===== src/rtl/fpu_pkg.sv =====
// Shared FPU opcode definitions, canonical NaNs and opcode classification helpers.
// Latency: n/a (package of constants and pure functions).
// Backpressure: n/a.
package fpu_pkg;

  // Opcode landmarks used by the classifiers below (same encoding as fpu_op)
  localparam logic [5:0] FOP_GAP_FIRST  = 6'h0A;  // first undefined op in the low gap
  localparam logic [5:0] FOP_GAP_LAST   = 6'h0F;  // last undefined op in the low gap
  localparam logic [5:0] FOP_CMP_FIRST  = 6'h14;  // feq/flt/fle group start
  localparam logic [5:0] FOP_CMP_LAST   = 6'h19;  // feq/flt/fle group end
  localparam logic [5:0] FOP_FMV_X      = 6'h20;  // move FP bits to integer file
  localparam logic [5:0] FOP_FCVT_L     = 6'h22;  // convert to 64-bit integer
  localparam logic [5:0] FOP_FCVT_S     = 6'h24;  // single-precision result
  localparam logic [5:0] FOP_FCVT_W_S   = 6'h26;  // single to 32-bit integer
  localparam logic [5:0] FOP_LAST       = 6'h27;  // highest defined op

  localparam logic [63:0] CNAN64 = 64'h7FF8000000000000;
  localparam logic [31:0] CNAN32 = 32'h7FC00000;

  function automatic logic fop_is_legal(input logic [5:0] op);
    return !(op >= FOP_GAP_FIRST && op <= FOP_GAP_LAST) && (op <= FOP_LAST);
  endfunction

  function automatic logic fop_dest_int(input logic [5:0] op);
    return (op >= FOP_CMP_FIRST && op <= FOP_CMP_LAST) ||
           (op == FOP_FMV_X) || (op == FOP_FCVT_L) || (op == FOP_FCVT_W_S);
  endfunction

  function automatic logic fop_is_single(input logic [5:0] op);
    return (op[0] && op >= 6'h01 && op <= 6'h09) ||
           (op inside {6'h11, 6'h13, 6'h1B, 6'h1D, 6'h1F, FOP_FCVT_S, FOP_LAST});
  endfunction

  // 32-bit integer results that must be sign-extended onto a 64-bit bus
  function automatic logic fop_is_sext(input logic [5:0] op);
    return op inside {6'h15, 6'h17, 6'h19, FOP_FCVT_W_S};
  endfunction

endpackage


===== src/rtl/fpu_wb_fifo.sv =====
// Generic DEPTH x W synchronous FIFO with occupancy count and per-entry valid bits.
// Latency: a write at edge N is readable at the head in cycle N+1.
// Backpressure: writes are dropped when full (not_full=0); not_full depends on state only.
module fpu_wb_fifo #(
  parameter int W     = 8,
  parameter int DEPTH = 2
) (
  input  logic                       clk,
  input  logic                       rst,
  input  logic                       wr_vld,
  input  logic [W-1:0]               wr_dat,
  output logic                       not_full,
  output logic                       rd_vld,
  input  logic                       rd_rdy,
  output logic [W-1:0]               rd_dat,
  output logic [$clog2(DEPTH+1)-1:0] count,
  output logic [DEPTH-1:0]           ent_vld,
  output logic [DEPTH-1:0][W-1:0]    ent_dat
);

  localparam int CW = $clog2(DEPTH + 1);
  localparam int PW = $clog2(DEPTH);

  logic [DEPTH-1:0][W-1:0] mem_q, mem_d;
  logic [DEPTH-1:0]        vld_q, vld_d;
  logic [PW-1:0]           wr_ptr_q, wr_ptr_d;
  logic [PW-1:0]           rd_ptr_q, rd_ptr_d;
  logic [CW-1:0]           count_q, count_d;
  logic                    do_push, do_pop;

  assign not_full = (count_q < CW'(DEPTH));
  assign rd_vld   = vld_q[rd_ptr_q];
  assign rd_dat   = mem_q[rd_ptr_q];
  assign count    = count_q;
  assign ent_vld  = vld_q;
  assign ent_dat  = mem_q;

  // Next-state: pointers wrap naturally since DEPTH is a power of two
  always_comb begin
    mem_d    = mem_q;
    vld_d    = vld_q;
    wr_ptr_d = wr_ptr_q;
    rd_ptr_d = rd_ptr_q;
    count_d  = count_q;
    do_push  = wr_vld && not_full;
    do_pop   = rd_rdy && rd_vld;
    if (do_pop) begin
      vld_d[rd_ptr_q] = 1'b0;
      rd_ptr_d        = rd_ptr_q + PW'(1);
    end
    if (do_push) begin
      mem_d[wr_ptr_q] = wr_dat;
      vld_d[wr_ptr_q] = 1'b1;
      wr_ptr_d        = wr_ptr_q + PW'(1);
    end
    if (do_push && !do_pop)      count_d = count_q + CW'(1);
    else if (do_pop && !do_push) count_d = count_q - CW'(1);
  end

  // State registers; storage is cleared so the head reads zero out of reset
  always_ff @(posedge clk or posedge rst) begin
    if (rst) begin
      mem_q    <= '0;
      vld_q    <= '0;
      wr_ptr_q <= '0;
      rd_ptr_q <= '0;
      count_q  <= '0;
    end else begin
      mem_q    <= mem_d;
      vld_q    <= vld_d;
      wr_ptr_q <= wr_ptr_d;
      rd_ptr_q <= rd_ptr_d;
      count_q  <= count_d;
    end
  end

endmodule


===== src/rtl/fpu_wb_stage.sv =====
// FPU writeback: NaN-box / sign-extend / route results, buffer them, answer hazard lookups.
// Latency: accepted at edge N, presented on out_valid in cycle N+1.
// Backpressure: in_ready = occupancy < DEPTH, registered state only; out_ready never reaches in_ready.
module fpu_wb_stage
  import fpu_pkg::*;
#(
  parameter int BUS_WIDTH = 64,
  parameter int OP_LEN    = 6,
  parameter int REG_ADDR  = 5,
  parameter int DEPTH     = 2
) (
  input  logic                       clk,
  input  logic                       rst,
  input  logic                       in_valid,
  output logic                       in_ready,
  input  logic [BUS_WIDTH-1:0]       in_result,
  input  logic [OP_LEN-1:0]          in_op,
  input  logic [REG_ADDR-1:0]        in_rd,
  output logic                       out_valid,
  input  logic                       out_ready,
  output logic [BUS_WIDTH-1:0]       out_data,
  output logic [REG_ADDR-1:0]        out_rd,
  output logic                       out_to_int,
  output logic                       out_to_fp,
  output logic                       out_illegal,
  output logic [$clog2(DEPTH+1)-1:0] count,
  input  logic [REG_ADDR-1:0]        query_rd,
  input  logic                       query_fp,
  output logic                       query_hit
);

  // Entry layout: {illegal, to_fp, to_int, rd, data}
  localparam int W      = BUS_WIDTH + REG_ADDR + 3;
  localparam int B_INT  = BUS_WIDTH + REG_ADDR;
  localparam int B_FP   = B_INT + 1;
  localparam int B_ILL  = B_INT + 2;

  logic [5:0]                 op6;
  logic                       op_hi_set;
  logic                       legal, to_int, single, sext, suppress;
  logic [BUS_WIDTH-1:0]       proc_data;
  logic [W-1:0]               head;
  logic [DEPTH-1:0]           ent_vld;
  logic [DEPTH-1:0][W-1:0]    ent_dat;

  assign op6 = 6'(in_op);

  if (OP_LEN > 6) begin : g_op_wide
    assign op_hi_set = |in_op[OP_LEN-1:6];
  end else begin : g_op_narrow
    assign op_hi_set = 1'b0;
  end

  // Classify the incoming op; x0 integer writes are swallowed at the handshake
  always_comb begin
    legal    = fop_is_legal(op6) && !op_hi_set;
    to_int   = legal && fop_dest_int(op6);
    single   = legal && fop_is_single(op6);
    sext     = legal && fop_is_sext(op6);
    suppress = to_int && (in_rd == '0);
  end

  if (BUS_WIDTH == 64) begin : g_w64
    // Format the 64-bit result: canonical NaN, NaN-box or sign-extend
    always_comb begin
      proc_data = in_result;
      if (!legal)      proc_data = BUS_WIDTH'(CNAN64);
      else if (single) proc_data = {32'hFFFFFFFF, in_result[31:0]};
      else if (sext)   proc_data = {{32{in_result[31]}}, in_result[31:0]};
    end
  end else begin : g_w32
    // On a 32-bit bus only illegal ops alter the data
    always_comb begin
      proc_data = in_result;
      if (!legal) proc_data = BUS_WIDTH'(CNAN32);
    end
  end

  fpu_wb_fifo #(.W(W), .DEPTH(DEPTH)) u_fifo (
    .clk      (clk),
    .rst      (rst),
    .wr_vld   (in_valid && !suppress),
    .wr_dat   ({!legal, !to_int, to_int, in_rd, proc_data}),
    .not_full (in_ready),
    .rd_vld   (out_valid),
    .rd_rdy   (out_ready),
    .rd_dat   (head),
    .count    (count),
    .ent_vld  (ent_vld),
    .ent_dat  (ent_dat)
  );

  assign out_data    = head[BUS_WIDTH-1:0];
  assign out_rd      = head[BUS_WIDTH +: REG_ADDR];
  assign out_to_int  = out_valid && head[B_INT];
  assign out_to_fp   = out_valid && head[B_FP];
  assign out_illegal = out_valid && head[B_ILL];

  // Hazard lookup across every pending entry, matching index and register file
  always_comb begin
    query_hit = 1'b0;
    for (int i = 0; i < DEPTH; i++) begin
      if (ent_vld[i] && (ent_dat[i][BUS_WIDTH +: REG_ADDR] == query_rd) &&
          (ent_dat[i][B_FP] == query_fp))
        query_hit = 1'b1;
    end
    if (!query_fp && (query_rd == '0)) query_hit = 1'b0;
  end

endmodule


===== config.mk =====
export PLATFORM = asap7
export DESIGN_NAME = fpu_wb_stage
export DESIGN_NICKNAME = d
export VERILOG_FILES = /design/src/rtl/fpu_pkg.sv /design/src/rtl/fpu_wb_fifo.sv /design/src/rtl/fpu_wb_stage.sv
export SDC_FILE = /design/constraint.sdc
export NUM_CORES = 1
export LEC_CHECK = 0
export BUFFER_PORTS_ARGS = -buffer_cell BUFx2_ASAP7_75t_R
export CORE_MARGIN = 1.5
export CORE_UTILIZATION = 50
export CORNER = WC
export DETAILED_ROUTE_END_ITERATION = 6
export GPL_TIMING_DRIVEN = 0
export PLACE_DENSITY = 0.86
export SLEW_MARGIN = 20
export SYNTH_ARGS = -nofsm -noshare
export SYNTH_HDL_FRONTEND = slang
export SYNTH_SLANG_ARGS = --single-unit

===== constraint.sdc =====
# times in ps, capacitances in fF
create_clock -name clk -period 780 [get_ports clk]
set_clock_uncertainty 10 [all_clocks]
set_input_delay 78 -clock clk [delete_from_list [all_inputs] [get_ports clk]]
set_output_delay 78 -clock clk [all_outputs]
set_load 2 [all_outputs]

===== asap7_excerpts/config.mk =====
# From asap7/config.mk (excerpt)
# The design's config.mk overrides what is set with ?=.
export DONT_USE_CELLS          = *x1p*_ASAP7* *xp*_ASAP7*
export DONT_USE_CELLS          += SDF* ICG*
export IO_PLACER_H             ?= M4
export IO_PLACER_V             ?= M5
export PLACE_DENSITY ?= 0.60
export MIN_ROUTING_LAYER       ?= M2
export MIN_CLK_ROUTING_LAYER   ?= M4
export MAX_ROUTING_LAYER       ?= M7

===== asap7_excerpts/tech.lef =====
# From asap7/lef/asap7_tech_1x_201209.lef (excerpt)
LAYER M2
  TYPE ROUTING ;
  DIRECTION HORIZONTAL ;
  WIDTH 0.018 ;
  PITCH 0.045 0.036 ;
END M2
LAYER M3
  TYPE ROUTING ;
  DIRECTION VERTICAL ;
  PITCH 0.036 ;
  WIDTH 0.018 ;
END M3
LAYER M4
  TYPE ROUTING ;
  DIRECTION HORIZONTAL ;
  PITCH 0.048 ;
  WIDTH 0.024 ;
END M4
LAYER M5
  TYPE ROUTING ;
  DIRECTION VERTICAL ;
  PITCH 0.048 ;
  WIDTH 0.024 ;
END M5
LAYER M6
  TYPE ROUTING ;
  DIRECTION HORIZONTAL ;
  PITCH 0.064 ;
  WIDTH 0.032 ;
END M6
LAYER M7
  TYPE ROUTING ;
  DIRECTION VERTICAL ;
  PITCH 0.064 ;
  WIDTH 0.032 ;
  TYPE ROUTING ;
  DIRECTION VERTICAL ;
END M7
# From asap7/lef/asap7sc7p5t_28_R_1x_220121a.lef (excerpt)
SITE asap7sc7p5t
  CLASS CORE ;
  SIZE 0.054 BY 0.270 ;
END asap7sc7p5t

===== asap7_excerpts/setRC.tcl =====
# From asap7/setRC.tcl (excerpt)
# Resistance in kohm and capacitance in fF, per um of wire. Final timing uses extracted values instead.
set_layer_rc -layer M2 -resistance 4.62311E-02 -capacitance 1.84542E-01
set_layer_rc -layer M3 -resistance 3.63251E-02 -capacitance 1.53955E-01
set_layer_rc -layer M4 -resistance 2.03083E-02 -capacitance 1.89434E-01
set_layer_rc -layer M5 -resistance 1.93005E-02 -capacitance 1.71593E-01
set_layer_rc -layer M6 -resistance 1.18619E-02 -capacitance 1.76146E-01
set_layer_rc -layer M7 -resistance 1.25311E-02 -capacitance 1.47030E-01
set_wire_rc -signal -resistance 3.23151E-02 -capacitance 1.73323E-01
set_wire_rc -clock -resistance 5.13971E-02 -capacitance 1.44549E-01

===== asap7_excerpts/cells.lib =====
/* Excerpt of the cell library that the flow read, with its values unchanged. It holds, for a
   selection of cell families, the type with the most total area after synthesis of the first run.
   Some cells of the worst setup path after synthesis of the first run are included. Some of that
   path's arcs have their delay table, with only the index points near the path's slews and loads.
   Where several tables fit an arc's edges, the slowest sets its delay; tables that set no delay on
   this path are left out. Units and nominal conditions, the same in each file, are given once.
   Everything else is left out. */
/* asap7/lib/NLDM/asap7sc7p5t_AO_RVT_SS_nldm_211120.lib.gz */
library (asap7sc7p5t_AO_RVT_SS_nldm_211120) {
  delay_model : table_lookup;
  capacitive_load_unit (1,ff);
  leakage_power_unit : "1pW";
  time_unit : "1ps";
  voltage_unit : "1V";
  nom_temperature : 100;
  nom_voltage : 0.63;
  operating_conditions (PVT_0P63V_100C) {
    process : 1;
    temperature : 100;
    voltage : 0.63;
  }
  cell (AOI21x1_ASAP7_75t_R) {
    area : 0.11664;
    leakage_power () {
      value : 1808.77;
    }
    pin (Y) {
      direction : output;
      function : "(!A1 * !B) + (!A2 * !B)";
    }
    pin (A1) {
      direction : input;
      capacitance : 1.02945;
    }
    pin (A2) {
      direction : input;
      capacitance : 0.885352;
    }
    pin (B) {
      direction : input;
      capacitance : 1.06635;
    }
  }
}
/* asap7/lib/NLDM/asap7sc7p5t_OA_RVT_SS_nldm_211120.lib.gz */
library (asap7sc7p5t_OA_RVT_SS_nldm_211120) {
  lu_table_template (delay_template_7x7_x1) {
    variable_1 : input_net_transition;
    variable_2 : total_output_net_capacitance;
  }
  cell (OA21x2_ASAP7_75t_R) {
    area : 0.10206;
    pin (Y) {
      direction : output;
      function : "(A1 * B) + (A2 * B)";
      timing () {
        related_pin : "B";
        timing_sense : positive_unate;
        timing_type : combinational;
        when : "(A1 * !A2)";
        cell_rise (delay_template_7x7_x1) {
          index_1 ("20, 40");
          index_2 ("1.44, 2.88, 5.76");
          values ( \
            "35.238, 41.0318, 51.1656", \
            "40.1875, 45.9779, 56.11" \
          );
        }
      }
    }
    pin (A1) {
      direction : input;
      capacitance : 0.513005;
    }
    pin (A2) {
      direction : input;
      capacitance : 0.542924;
    }
    pin (B) {
      direction : input;
      capacitance : 0.531608;
    }
  }
  cell (OAI22x1_ASAP7_75t_R) {
    area : 0.1458;
    leakage_power () {
      value : 2409.13;
    }
    pin (Y) {
      direction : output;
      function : "(!A1 * !A2) + (!B1 * !B2)";
    }
    pin (A1) {
      direction : input;
      capacitance : 0.986373;
    }
    pin (A2) {
      direction : input;
      capacitance : 1.12479;
    }
    pin (B1) {
      direction : input;
      capacitance : 0.900174;
    }
    pin (B2) {
      direction : input;
      capacitance : 1.03847;
    }
  }
}
/* asap7/lib/NLDM/asap7sc7p5t_SEQ_RVT_SS_nldm_220123.lib */
library (asap7sc7p5t_SEQ_RVT_SS_nldm_220123) {
  cell (DFFASRHQNx1_ASAP7_75t_R) {
    area : 0.37908;
    leakage_power () {
      value : 4004.39;
    }
    pin (QN) {
      direction : output;
      function : "IQN";
    }
    pin (CLK) {
      direction : input;
      capacitance : 0.433982;
    }
    pin (D) {
      direction : input;
      capacitance : 0.527811;
    }
    pin (RESETN) {
      direction : input;
      capacitance : 0.704025;
    }
    pin (SETN) {
      direction : input;
      capacitance : 1.02641;
    }
    ff (IQN,IQNN) {
      clear : "!SETN";
      clocked_on : "CLK";
      next_state : "!D";
      preset : "!RESETN";
    }
  }
}
/* asap7/lib/NLDM/asap7sc7p5t_SIMPLE_RVT_SS_nldm_211120.lib.gz */
library (asap7sc7p5t_SIMPLE_RVT_SS_nldm_211120) {
  lu_table_template (delay_template_7x7_x1) {
    variable_1 : input_net_transition;
    variable_2 : total_output_net_capacitance;
  }
  cell (AND3x1_ASAP7_75t_R) {
    area : 0.08748;
    leakage_power () {
      value : 1507.8;
    }
    pin (Y) {
      direction : output;
      function : "(A * B * C)";
    }
    pin (A) {
      direction : input;
      capacitance : 0.548668;
    }
    pin (B) {
      direction : input;
      capacitance : 0.511133;
    }
    pin (C) {
      direction : input;
      capacitance : 0.510343;
    }
  }
  cell (AND5x2_ASAP7_75t_R) {
    area : 0.2916;
    pin (Y) {
      direction : output;
      function : "(A * B * C * D * E)";
      timing () {
        related_pin : "D";
        timing_sense : positive_unate;
        timing_type : combinational;
        cell_fall (delay_template_7x7_x1) {
          index_1 ("10, 20, 40, 80");
          index_2 ("5.76, 11.52");
          values ( \
            "53.8294, 68.8736", \
            "57.1816, 72.2282", \
            "64.2602, 79.3164", \
            "78.4566, 93.4995" \
          );
        }
      }
    }
    pin (A) {
      direction : input;
      capacitance : 0.930814;
    }
    pin (B) {
      direction : input;
      capacitance : 0.885103;
    }
    pin (C) {
      direction : input;
      capacitance : 0.912315;
    }
    pin (D) {
      direction : input;
      capacitance : 0.881985;
    }
    pin (E) {
      direction : input;
      capacitance : 0.86807;
    }
  }
  cell (NAND2x1_ASAP7_75t_R) {
    area : 0.08748;
    pin (Y) {
      direction : output;
      function : "(!A) + (!B)";
      timing () {
        related_pin : "B";
        timing_sense : negative_unate;
        timing_type : combinational;
        cell_rise (delay_template_7x7_x1) {
          index_1 ("20, 40");
          index_2 ("1.44, 2.88");
          values ( \
            "22.3197, 31.8669", \
            "29.3877, 39.2225" \
          );
        }
      }
    }
    pin (A) {
      direction : input;
      capacitance : 0.924899;
    }
    pin (B) {
      direction : input;
      capacitance : 0.924444;
    }
  }
  cell (OR3x1_ASAP7_75t_R) {
    area : 0.08748;
    pin (Y) {
      direction : output;
      function : "(A) + (B) + (C)";
      timing () {
        related_pin : "C";
        timing_sense : positive_unate;
        timing_type : combinational;
        cell_fall (delay_template_7x7_x1) {
          index_1 ("5, 10, 20, 40");
          index_2 ("0.72, 1.44, 2.88");
          values ( \
            "43.1336, 48.6578, 57.6897", \
            "44.2832, 49.8127, 58.8612", \
            "46.2898, 51.8108, 60.8392", \
            "49.9615, 55.4759, 64.4735" \
          );
        }
      }
    }
    pin (A) {
      direction : input;
      capacitance : 0.549179;
    }
    pin (B) {
      direction : input;
      capacitance : 0.510903;
    }
    pin (C) {
      direction : input;
      capacitance : 0.511424;
    }
  }
}

# == The excerpt's cells in the synthesized netlist of the first run ==
# synth_cells_by_type
cell_type,count,area_um2
DFFASRHQNx1,150,56.862
AOI21x1,108,12.597
OAI22x1,40,5.832
AND3x1,66,5.774
OA21x2,24,2.449
NAND2x1,23,2.012
AND5x2,2,0.583
OR3x1,6,0.525
types not in the excerpt (27),368,33.286
total,787,119.920

# == Cell delays on the worst setup path before layout of the first run ==
# Ideal clock, no wire load.
# synth_launch
path_type,input -> register
input_arrival_ps,78.0
# synth_arcs
cell_type,arc,edges,input_transition_ps,fanout,load_cap_fF,arc_delay_ps,t_out_ps
OR3x1,C->Y,fall->fall,0.0,2,1.05,44.5,122.5
OR4x1,D->Y,fall->fall,22.2,2,1.67,67.9,190.5
OR3x1,C->Y,fall->fall,32.3,3,2.18,58.7,249.2
AND5x2,D->Y,fall->fall,33.2,8,7.71,67.0,316.1
BUFx6f,A->Y,fall->fall,47.1,10,8.02,43.2,359.3
NAND2x1,B->Y,fall->rise,21.6,2,1.70,24.6,383.9
OA21x2,B->Y,rise->rise,35.4,1,0.53,35.4,419.3
# synth_capture
arrival_ps,419.3
t_required_ps,736.0
setup_slack_ps,316.7

==> flow_metrics.py, run 1 <==
metrics = {
    "outcome": {
        "result_of_the_run": "finished, final reports clean",
    },
    "global_route": {
        "grtUsageTotal_pct": 10.2,
        "wire_length_of_the_first_global_routing_pass_um": 4500,
        "grt_max_degree": 46,
        "grt_pass1_vias": 8653,
        "overflow": 0,
    },
    "power_and_ir_drop": {
        "vdd_drop_max_mv": 2.71,
        "power.density_nw_per_um2": 6480,
        "power.leakage_nw": 1550,
        "power.share.combinational_pct": 49.0,
        "clockPowerShare_pct": 15.9,
        "total_switching_power_mw": 0.371,
        "seq_power_share_pct": 35.1,
        "p_int_mw": 0.616,
        "p_sw_share_pct": 37.6,
    },
    "route": {
        "initialDrtViolationCount": 122,
        "firstDrtPassIters": 4,
        "via_count": 9143,
        "drcViolationCount": 0,
        "final_antenna_net_count": 0,
        "routedWlPerCell_um": 2.19,
        "vias_per_cell": 6.96,
        "totalWireLength_um": 2870,
    },
    "setup_path": {
        "critical_path.cell_chain": "INVx1 -> BUFx2 -> BUFx2 -> AOI21x1 -> BUFx2",
        "cp_top_family": "buffers and inverters",
        "timing_worst_setup_path_type": "flop to output port",
        "reg2regPathDepth": 7,
        "cp_data_arrival_time_ps": 513,
        "reg2reg_from": "u_fifo.count[1]$_DFFE_PP0P_",
        "crit_path_top_delay_cell": "DFFASRHQNx1_ASAP7_75t_R",
        "r2r_slack_ps": 318,
        "start_kind": "flop",
        "critical-path-top-cell-by-count": "BUFx2_ASAP7_75t_R",
        "critical_path.max_stage_delay_ps": 112,
        "cp_data_required_time_ps": 692,
        "endpoint_kind": "output port",
        "reg2reg_capture_point": "u_fifo.ent_dat[55]$_DFFE_PP0P_",
        "path_max_fanout": 10,
        "critical_path_buf_inv_count": 4,
    },
    "timing": {
        "finalSetupViolCount": 0,
        "max_slew_margin_pct": 55.0,
        "grt_setup_unrepaired": "no",
        "timing.final.crit_period_ps": 601,
        "finalSetupTns_ps": 0,
        "fmax_mhz": 1660,
        "finalHoldViolations": 0,
        "final_min_period_over_clock_period_pct": 77.0,
        "tightestPinTransition_ps": 144,
        "finalMaxSlewViolations": 0,
    },
    "synth": {
        "synth_common_cells": "150 x DFFASRHQNx1_ASAP7_75t_R, 108 x AOI21x1_ASAP7_75t_R, 87 x INVx1_ASAP7_75t_R, 66 x AND3x1_ASAP7_75t_R, 65 x AND2x2_ASAP7_75t_R",
        "yosys.area.top_type": "DFFASRHQNx1_ASAP7_75t_R",
        "synth_most_common_cell": "DFFASRHQNx1_ASAP7_75t_R",
        "ys_top_cells_by_area": "DFFASRHQNx1_ASAP7_75t_R 47%, AOI21x1_ASAP7_75t_R 11%, OAI22x1_ASAP7_75t_R 4.9%, AND3x1_ASAP7_75t_R 4.8%, AND2x2_ASAP7_75t_R 4.7%",
        "dominant_register_cell_in_the_synthesized_netlist": "DFFASRHQNx1_ASAP7_75t_R",
        "post_synth_instance_area_um2": 120,
        "postSynthRegisterBits": 150,
        "synth_cells": 787,
        "netlist.area_leader.share_pct": 47.4,
        "seq_area_frac_synth_pct": 47.4,
        "synth_cell_type_count": 35,
        "synth-warning-count": 1,
        "synthArstFlopShare_pct": 100,
        "syn_area_per_cell_um2": 0.152,
    },
    "placed_design": {
        "gp_congestion": 0.557,
        "hpwl_um": 2140,
        "input_output_buffers": 160,
    },
    "clocking": {
        "worstSkewPairLatency_ps": 123,
        "clock_tree.htree_level_count": 4,
        "tritoncts": "built",
        "cts-resized-gates": 0,
        "clkSlewWorstSetupHoldPaths_ps": 25,
        "cts_num_sinks": 150,
        "cts_buffers": 17,
        "cts_root_buffer": "BUFx4_ASAP7_75t_R",
        "cts_post_setup_buffers_inserted": 0,
        "clockBufferDepth": 2,
    },
    "hold_path": {
        "hold_path.class": "input port to flop",
        "hold_path_startpoint": "in_rd[1]",
        "hold-path-cell-count": 3,
        "worstHoldEndpoint": "u_fifo.ent_dat[65]$_DFFE_PP0P_",
    },
    "floorplan": {
        "core.rowCount": 56,
        "chipWidth_um": 18.5,
        "initial_core_util_pct": 51.4,
        "floorplan.die.height_um": 18.5,
        "io_pins": 162,
        "floorplan.core_area_um2": 234,
        "fp.dieArea_um2": 342,
    },
    "final_layout": {
        "finalNetCount": 1275,
        "antennaDiodeCount": 0,
        "area_delta_synth_final_pct": 27.2,
        "post_route_cells_drive_above_1_share_pct": 40.0,
        "final_core_util_pct": 65.3,
    },
    "job": {
        "maxCapViolCount": 0,
    },
}
[worst register-to-register path, stage by stage, from the launching register on]
cell                     delay (ps)
DFFASRHQNx1_ASAP7_75t_R          89
BUFx2_ASAP7_75t_R                54
NAND2x1_ASAP7_75t_R              27
OR4x1_ASAP7_75t_R                60
BUFx2_ASAP7_75t_R                43
BUFx3_ASAP7_75t_R                53
BUFx4f_ASAP7_75t_R               59
AOI22x1_ASAP7_75t_R              30
[metal layers]
layer,vias to the layer above,track usage [%],wire (um)
M7,-,0,0
M3,731,20.9,1440
M2,4960,23.2,978
M1,3332,-,-
M4,120,2.93,341
M6,0,0,0
M5,0,2.67,114
[area by class of cell]
cell class / count / area [um2]
Inverter: 87 / 3.88
Buffer: 67 / 6.74
Clock buffer: 20 / 3.95
Multi-Input combinational cell: 482 / 52.5
Tap cell: 112 / 3.27
Clock inverter: 10 / 0.875
Timing Repair Buffer: 235 / 18.0
Sequential cell: 150 / 56.9
Fill cell: 1166 / 80.9
Tie cell: 150 / 6.56
[power by group through the flow]
stage	Clock, mW	Sequential [mW]	Combinational, mW
final	0.157	0.347	0.484
after floorplan	0	0.344	0.361
after CTS	0.158	0.347	0.488
after detailed placement	0	0.351	0.481
after global placement	0	0.349	0.475
after global routing	0.164	0.352	0.509
[state kept, by name, summed over array words and instances (netlist names)]
name,flops
u_fifo.ent_dat,144
u_fifo.count,2
u_fifo.ent_vld,2
u_fifo.rd_ptr_q,1
u_fifo.wr_ptr_q,1
[worst max path at each step]
stage               slack, ps                        start                              end  cells past startpoint
floorplan                 317                     in_rd[3]  u_fifo.ent_dat[141]$_DFFE_PP0P_                      7
global placement          209                          rst  u_fifo.ent_dat[129]$_DFFE_PP0P_                      2
detailed placement        245                     in_op[2]   u_fifo.ent_dat[37]$_DFFE_PP0P_                      8
CTS                       179  u_fifo.rd_ptr_q$_DFFE_PP0P_                      out_data[0]                      5
global route              159  u_fifo.rd_ptr_q$_DFFE_PP0P_                      out_data[0]                      5
finish                    179  u_fifo.rd_ptr_q$_DFFE_PP0P_                      out_data[0]                      5
[placed cells by master (no fill, tap or decap), drive strengths merged]
cell         n
AND2        65
INV         97
DFFASRHQN  150
OR5          1
XOR2        12
AO32         1
OAI22       40
AOI211       2
AOI21      108
OR4          5
OAI21        2
OA31         2
AND3        66
AO211        1
OA211        3
AOI22       24
OR3          6
XNOR2        3
AND4         7
NAND2       25
NOR2         4
BUF        322
OA21        24
AO21        71
AND5         3
NOR3         1
TIEHI      150
OR2          6
[what timing repair did]
action | CTS | global route
endpoints found under the hold margin | 165 | 1
setup endpoints to repair | 0 | 0
hold buffers | 71 | 1
[logic make-up (layout without fill, tap and decap cells)]
group                     after synthesis  in the layout  synth area share (%)
and+or+nand+nor                       189            189                  14.5
AOI/OAI and AO/OA                     278            278                  27.3
xor gates and xnor gates               15             15                  2.01
DFF                                   150            150                  47.4
other                                   1            150                0.0365
buffers and inverters                 154            419                  8.79
[metrics by stage]
stage               cells  cell area [um2]  hold slack, ps  worst slack [ps]  power, mW
global placement     1208              141            69.5               209      0.824
finish               1313              153            7.60               179      0.989
CTS                  1312              153            2.51               179      0.993
global route         1313              153            1.56               159       1.03
floorplan             936              126            67.4               317      0.705
detailed placement   1211              143            70.1               245      0.832
Note: power is estimated with default switching activity, not from simulation.
==> run 2, diff against run 1 <==
--- a/config.mk
+++ b/config.mk
@@ -5,13 +5,14 @@
 export SDC_FILE = /design/constraint.sdc
 export NUM_CORES = 1
 export LEC_CHECK = 0
+export ABC_AREA = 1
 export BUFFER_PORTS_ARGS = -buffer_cell BUFx2_ASAP7_75t_R
 export CORE_MARGIN = 1.5
 export CORE_UTILIZATION = 50
 export CORNER = WC
 export DETAILED_ROUTE_END_ITERATION = 6
 export GPL_TIMING_DRIVEN = 0
-export PLACE_DENSITY = 0.86
+export PLACE_DENSITY = 0.83
 export SLEW_MARGIN = 20
 export SYNTH_ARGS = -nofsm -noshare
 export SYNTH_HDL_FRONTEND = slang
==> constraint.sdc (replaced) <==
# times in ps, capacitances in fF
create_clock -name clk -period 590 [get_ports clk]
set_clock_uncertainty 10 [all_clocks]
set_input_delay 59 -clock clk [delete_from_list [all_inputs] [get_ports clk]]
set_output_delay 59 -clock clk [all_outputs]
set_load 2 [all_outputs]
==> flow_metrics.py, run 2 <==
metrics = {
    "setup_path": {
        "cp_data_arrival_time_ps": 495,
        "critical_path.cell_chain": "BUFx2 -> BUFx3 -> BUFx2 -> AO21x1 -> BUFx2",
        "start_kind": "flop",
        "reg2reg_capture_point": "u_fifo.ent_dat[63]$_DFFE_PP0P_",
        "critical-path-top-cell-by-count": "BUFx2_ASAP7_75t_R",
        "reg2regPathDepth": 7,
        "cp_top_family": "buffers and inverters",
        "cp_data_required_time_ps": 521,
        "endpoint_kind": "output port",
        "r2r_slack_ps": 146,
        "reg2reg_from": "u_fifo.count[1]$_DFFE_PP0P_",
        "path_max_fanout": 10,
        "critical_path.max_stage_delay_ps": 104,
        "timing_worst_setup_path_type": "flop to output port",
        "path_depth": 5,
        "critical_path_buf_inv_count": 4,
        "crit_path_top_delay_cell": "DFFASRHQNx1_ASAP7_75t_R",
        "critPathLaunch": "u_fifo.rd_ptr_q$_DFFE_PP0P_",
        "crit_path_end": "out_data[43]",
    },
    "clocking": {
        "clockBufferDepth": 2,
        "cts_post_setup_buffers_inserted": 0,
        "tritoncts": "built",
        "cts_num_sinks": 150,
        "clock_tree.htree_level_count": 4,
        "cts_buffers": 17,
        "clkSlewWorstSetupHoldPaths_ps": 24,
        "cts_root_buffer": "BUFx4_ASAP7_75t_R",
        "worstSkewPairLatency_ps": 126,
    },
    "timing": {
        "finalHoldViolations": 0,
        "finalSetupViolCount": 0,
        "grt_setup_unrepaired": "no",
        "max_slew_margin_pct": 54.6,
        "tightestPinTransition_ps": 145,
        "finalSetupTns_ps": 0,
        "timing.final.crit_period_ps": 564,
        "finalMaxSlewViolations": 0,
        "fmax_mhz": 1770,
        "final_min_period_over_clock_period_pct": 95.6,
    },
    "placed_design": {
        "hpwl_um": 2150,
        "placement_stage_cell_area_um2": 150,
        "gp_congestion": 0.541,
        "input_output_buffers": 159,
        "placedCellCount": 1352,
    },
    "synth": {
        "synth_cell_type_count": 27,
        "dominant_register_cell_in_the_synthesized_netlist": "DFFASRHQNx1_ASAP7_75t_R",
        "syn_area_per_cell_um2": 0.138,
        "synth_comb_area_leader": "simple AND/OR/NAND/NOR gates",
        "seq_area_frac_synth_pct": 44.5,
        "synth_simple_gate_area_share_pct": 26.0,
        "synth-warning-count": 1,
        "yosys.area.top_type": "DFFASRHQNx1_ASAP7_75t_R",
        "post_synth_instance_area_um2": 128,
        "synth_common_cells": "170 x AO21x1_ASAP7_75t_R, 150 x DFFASRHQNx1_ASAP7_75t_R, 138 x NOR2x1_ASAP7_75t_R, 93 x INVx1_ASAP7_75t_R, 81 x AND2x2_ASAP7_75t_R",
        "synth_most_common_cell": "AO21x1_ASAP7_75t_R",
        "postSynthRegisterBits": 150,
        "yosys.area_share.xor_xnor_pct": 1.63,
        "synthArstFlopShare_pct": 100,
        "synth-adder-area-share_pct": 0,
        "netlist.area_leader.share_pct": 44.5,
        "synth-compound-area-share_pct": 19.4,
        "ys_top_cells_by_area": "DFFASRHQNx1_ASAP7_75t_R 45%, AO21x1_ASAP7_75t_R 12%, NOR2x1_ASAP7_75t_R 9.5%, AND2x2_ASAP7_75t_R 5.6%, OAI21x1_ASAP7_75t_R 4.4%",
        "synth_cells": 925,
    },
    "outcome": {
        "result_of_the_run": "finished, final reports clean",
    },
    "hold_path": {
        "hold_path.class": "input port to flop",
    },
    "floorplan": {
        "core.rowCount": 58,
        "fp.dieArea_um2": 360,
        "chipWidth_um": 19.0,
        "initial_core_util_pct": 51.2,
        "io_pins": 162,
        "floorplan.core_area_um2": 249,
        "floorplan.die.height_um": 19.0,
    },
    "power_and_ir_drop": {
        "totalPowerFinal_mw": 1.31,
        "power.leakage_nw": 1660,
        "vdd_drop_max_mv": 3.47,
        "power.density_nw_per_um2": 8120,
    },
    "final_layout": {
        "fill_cell_count": 1308,
        "antennaDiodeCount": 0,
        "area_delta_synth_final_pct": 26.5,
        "final_instance_area_um2": 161,
        "layout.cells.most_common_list": "265 x BUFx2_ASAP7_75t_R, 170 x AO21x1_ASAP7_75t_R, 150 x DFFASRHQNx1_ASAP7_75t_R, 150 x TIEHIx1_ASAP7_75t_R, 138 x NOR2x1_ASAP7_75t_R",
        "finalNetCount": 1417,
        "multi_input_logic_area_um2": 60.1,
        "final_common_cell": "BUFx2_ASAP7_75t_R",
        "post_route_cells_drive_above_1_share_pct": 33.7,
        "instances_no_fill": 1461,
        "largest_register_ff_count": 144,
        "register_area_um2": 56.9,
    },
    "route": {
        "firstDrtPassIters": 4,
        "drcViolationCount": 0,
        "initialDrtViolationCount": 242,
        "vias_per_cell": 6.60,
        "routedWlPerCell_um": 2.03,
        "final_antenna_net_count": 0,
        "totalWireLength_um": 2960,
        "via_count": 9645,
    },
    "job": {
        "maxCapViolCount": 0,
    },
    "global_route": {
        "grtUsageTotal_pct": 9.94,
        "overflow": 0,
        "wire_length_of_the_first_global_routing_pass_um": 4660,
        "grt_pass1_vias": 9160,
        "grt_max_degree": 49,
    },
}
==> run 2: cell types whose count changed after synthesis, moves of 21 or more <==
cell / delta
OAI21x1_ASAP7_75t_R: +46
AO21x2_ASAP7_75t_R: -27
AND3x1_ASAP7_75t_R: -31
OAI22x1_ASAP7_75t_R: -40
NOR2x1_ASAP7_75t_R: +134
OA21x2_ASAP7_75t_R: -21
NOR3x1_ASAP7_75t_R: +33
AOI22x1_ASAP7_75t_R: -24
AO21x1_ASAP7_75t_R: +126
AOI21x1_ASAP7_75t_R: -75
==> run 2: worst min-delay path by stage <==
stage               depth (start not counted)                            start  slack [ps]                               to
global route                                4                     in_result[8]           2   u_fifo.ent_dat[80]$_DFFE_PP0P_
floorplan                                   1                         in_rd[0]          60  u_fifo.ent_dat[136]$_DFFE_PP0P_
global placement                            1  u_fifo.ent_dat[141]$_DFFE_PP0P_          76  u_fifo.ent_dat[141]$_DFFE_PP0P_
detailed placement                          2                              rst          74   u_fifo.ent_dat[44]$_DFFE_PP0P_
finish                                      4                    in_result[31]           6  u_fifo.ent_dat[103]$_DFFE_PP0P_
CTS                                         4                    in_result[31]           3  u_fifo.ent_dat[103]$_DFFE_PP0P_
==> run 2: layout make-up <==
cell class / instances / share of cell area (%)
timing repair buffer: 239 / 11.3
buffer: 66 / 3.95
inverter: 98 / 2.75
sequential: 150 / 35.2
tap: 116 / 2.10
clock inverter: 12 / 0.957
multi-input combinational: 610 / 37.2
tie: 150 / 4.06
clock buffer: 20 / 2.43
==> run 2: cells by family after synthesis <==
family          Yosys count
compound gates          255
buf+inv                 164
simple gates            342
xor+xnor                 13
flops                   150
other cells               1
==> run 2: layer usage <==
| layer | GRT usage (%) | routed length, um | vias up |
|---|---|---|---|
| M7 | 0 | 0 | - |
| M6 | 0 | 0 | 0 |
| M5 | 2.09 | 85 | 0 |
| M4 | 3.00 | 367 | 89 |
| M3 | 20.7 | 1480 | 715 |
| M2 | 22.7 | 1030 | 5217 |
| M1 | - | - | 3624 |
==> run 2: metrics by stage <==
step / util (%) / setup slack (ps) / hold WS, ps
2_1_floorplan: - / 177 / 59.6
3_3_place_gp: 59.8 / 39.6 / 76.5
3_5_place_dp: 60.2 / 122 / 73.7
4_1_cts: 64.7 / 12.0 / 2.70
5_1_grt: 64.7 / 11.8 / 2.22
6_report: 64.7 / 26.1 / 6.18
==> run 2: worst register-to-register path: stages (launching register included) <==
cell and delay, ps:
DFFASRHQNx1_ASAP7_75t_R 103, AND2x2_ASAP7_75t_R 53, INVx1_ASAP7_75t_R 33, NOR2x2_ASAP7_75t_R 35, NAND2x2_ASAP7_75t_R 55, BUFx2_ASAP7_75t_R 75
NAND2x1_ASAP7_75t_R 28, OAI21x1_ASAP7_75t_R 16
==> run 2: report_power, final <==
part           internal, mW  total (mW)  switching [mW]
Clock                 0.117       0.216          0.0992
Sequential            0.368       0.431          0.0626
Combinational         0.308       0.665           0.356
==> run 2: timing repair <==
action                                  in CTS  in global routing
resized for setup                            0                  4
hold buffers                                76                  1
hold endpoints to repair                   170                  1
endpoints found under the setup margin       0                 23
==> run 3, diff against run 2 <==
--- a/config.mk
+++ b/config.mk
@@ -7,12 +7,12 @@
 export LEC_CHECK = 0
 export ABC_AREA = 1
 export BUFFER_PORTS_ARGS = -buffer_cell BUFx2_ASAP7_75t_R
-export CORE_MARGIN = 1.5
 export CORE_UTILIZATION = 50
 export CORNER = WC
 export DETAILED_ROUTE_END_ITERATION = 6
 export GPL_TIMING_DRIVEN = 0
 export PLACE_DENSITY = 0.83
+export RECOVER_POWER = 100
 export SLEW_MARGIN = 20
 export SYNTH_ARGS = -nofsm -noshare
 export SYNTH_HDL_FRONTEND = slang
==> flow_metrics.py, run 3 (synthesized netlist as in run 2, its figures left out) <==
metrics = {
    "route": {
        "routedWlPerCell_um": 1.96,
        "drcViolationCount": 0,
        "totalWireLength_um": 2860,
        "initialDrtViolationCount": 142,
        "vias_per_cell": 6.49,
        "dr_wl_m4_um": 346,
        "route.layer.m2.wl_um": 1010,
        "firstDrtPassIters": 2,
        "wl_m3_um": 1420,
        "final_antenna_net_count": 0,
        "via_count": 9479,
    },
    "floorplan": {
        "floorplan.die.height_um": 18.0,
        "core.rowCount": 58,
        "io_pins": 162,
        "fp.dieArea_um2": 323,
        "initial_core_util_pct": 51.2,
        "floorplan.core_area_um2": 249,
        "chipWidth_um": 18.0,
    },
    "timing": {
        "tightestPinTransition_ps": 305,
        "fmax_mhz": 1770,
        "max_slew_margin_pct": 4.62,
        "finalSetupViolCount": 0,
        "finalHoldViolations": 0,
        "fin_worst_hold_slack_ps": 7.85,
        "grt_setup_unrepaired": "yes",
        "finalSetupTns_ps": 0,
        "final_min_period_over_clock_period_pct": 95.8,
        "timing.final.crit_period_ps": 565,
        "finalMaxSlewViolations": 0,
    },
    "power_and_ir_drop": {
        "vdd_drop_max_mv": 3.19,
        "total_switching_power_mw": 0.507,
        "clockPowerShare_pct": 16.6,
        "power.share.combinational_pct": 50.2,
        "seq_power_share_pct": 33.2,
        "power.leakage_nw": 1580,
        "totalPowerFinal_mw": 1.30,
        "power.density_nw_per_um2": 8160,
        "p_sw_share_pct": 39.1,
        "p_int_mw": 0.789,
    },
    "final_layout": {
        "finalNetCount": 1416,
        "final_core_util_pct": 63.7,
        "register_area_um2": 56.9,
        "final_common_cell": "BUFx2_ASAP7_75t_R",
        "layout.cells.most_common_list": "287 x BUFx2_ASAP7_75t_R, 170 x AO21x1_ASAP7_75t_R, 150 x DFFASRHQNx1_ASAP7_75t_R, 150 x TIEHIx1_ASAP7_75t_R, 140 x NOR2x1_ASAP7_75t_R",
        "post_route_cells_drive_above_1_share_pct": 33.3,
        "final_instance_area_um2": 159,
        "multi_input_logic_area_um2": 59.8,
        "antennaDiodeCount": 0,
        "fill_cell_count": 1332,
        "largest_register_ff_count": 144,
        "area_delta_synth_final_pct": 24.5,
    },
    "clocking": {
        "cts_root_buffer": "BUFx4_ASAP7_75t_R",
        "tritoncts": "built",
        "clkSlewWorstSetupHoldPaths_ps": 23,
        "cts_post_setup_buffers_inserted": 0,
        "clock_tree.htree_level_count": 4,
        "clockBufferDepth": 2,
        "cts_buffers": 17,
        "worstSkewPairLatency_ps": 125,
        "cts_num_sinks": 150,
    },
    "setup_path": {
        "reg2reg_capture_point": "u_fifo.ent_dat[51]$_DFFE_PP0P_",
        "cp_data_required_time_ps": 521,
        "critPathLaunch": "u_fifo.rd_ptr_q$_DFFE_PP0P_",
        "reg2reg_from": "u_fifo.wr_ptr_q$_DFFE_PP0P_",
        "start_kind": "flop",
        "critical_path.max_stage_delay_ps": 103,
        "endpoint_kind": "output port",
        "crit_path_end": "out_data[31]",
        "timing_worst_setup_path_type": "flop to output port",
        "path_max_fanout": 10,
        "reg2regPathDepth": 6,
        "critical-path-top-cell-by-count": "BUFx2_ASAP7_75t_R",
        "crit_path_top_delay_cell": "DFFASRHQNx1_ASAP7_75t_R",
        "r2r_slack_ps": 101,
        "cp_data_arrival_time_ps": 496,
        "critical_path.cell_chain": "BUFx2 -> BUFx2 -> BUFx2 -> AO21x1 -> BUFx2",
    },
    "outcome": {
        "result_of_the_run": "finished, final reports clean",
    },
    "placed_design": {
        "placement_stage_cell_area_um2": 150,
        "gp_congestion": 0.540,
        "hpwl_um": 2100,
        "input_output_buffers": 159,
    },
    "global_route": {
        "grt_max_degree": 45,
        "grtUsageTotal_pct": 11.0,
        "overflow": 0,
        "grt_pass1_vias": 9148,
        "wire_length_of_the_first_global_routing_pass_um": 4550,
    },
    "job": {
        "maxCapViolCount": 0,
    },
    "hold_path": {
        "hold_path.class": "input port to flop",
    },
}
-- run 3: cell type report --
cell class                 count  area share (%)
buffer                        66            3.40
clock buffer                  23            2.69
clock inverter                 9           0.505
inverter                      98            2.79
multi-input combinational    610            37.7
sequential                   150            35.8
tap                          116            2.13
tie                          150            4.13
timing repair buffer         238            10.9
-- run 3: worst min-delay path by stage --
stage / slack, ps / to / depth (start not counted) / start
after floorplan: 60 / u_fifo.ent_dat[136]$_DFFE_PP0P_ / 1 / in_rd[0]
after global placement: 76 / u_fifo.ent_dat[141]$_DFFE_PP0P_ / 1 / u_fifo.ent_dat[141]$_DFFE_PP0P_
after detailed placement: 78 / u_fifo.ent_dat[141]$_DFFE_PP0P_ / 1 / u_fifo.ent_dat[141]$_DFFE_PP0P_
after CTS: 5 / u_fifo.ent_dat[66]$_DFFE_PP0P_ / 4 / in_rd[2]
after global routing: 1 / u_fifo.ent_dat[66]$_DFFE_PP0P_ / 4 / in_rd[2]
final: 8 / u_fifo.ent_dat[66]$_DFFE_PP0P_ / 4 / in_rd[2]
-- run 3: repair_timing --
| action | CTS | global route |
|---|---|---|
| resized for setup | 0 | 2 |
| endpoints found under the setup margin | 0 | 2 |
| hold buffers | 76 | 0 |
| hold endpoints to repair | 138 | 0 |
-- run 3: power groups by stage --
stage / clock network [mW] / registers, mW / logic, mW
3_3_place_gp: 0 / 0.434 / 0.648
6_report: 0.216 / 0.431 / 0.651
2_1_floorplan: 0 / 0.429 / 0.500
3_5_place_dp: 0 / 0.435 / 0.656
5_1_grt: 0.225 / 0.436 / 0.687
4_1_cts: 0.217 / 0.431 / 0.666
-- run 3: critical path: cells and delay by family (launching register included) --
| kind | cells | cell delay (ps) |
|---|---|---|
| flip-flops | 1 | 103 |
| AO/OA/AOI/OAI | 1 | 47 |
| buffers and inverters | 4 | 218 |
-- run 3: layer usage --
layer,vias up,part of all wire (%),global-route usage (%)
M6,2,0,0.0192
M5,2,2.8,2.47
M1,3622,-,-
M3,636,50,22.7
M7,-,0.070,0.0702
M2,5112,35,25.3
M4,105,12,3.19
-- run 3: stage by stage --
step,worst slack [ps],instances
2_1_floorplan,177,1074
6_report,25.1,1460
5_1_grt,-0.466,1460
3_5_place_dp,121,1352
3_3_place_gp,40.2,1349
4_1_cts,18.9,1460
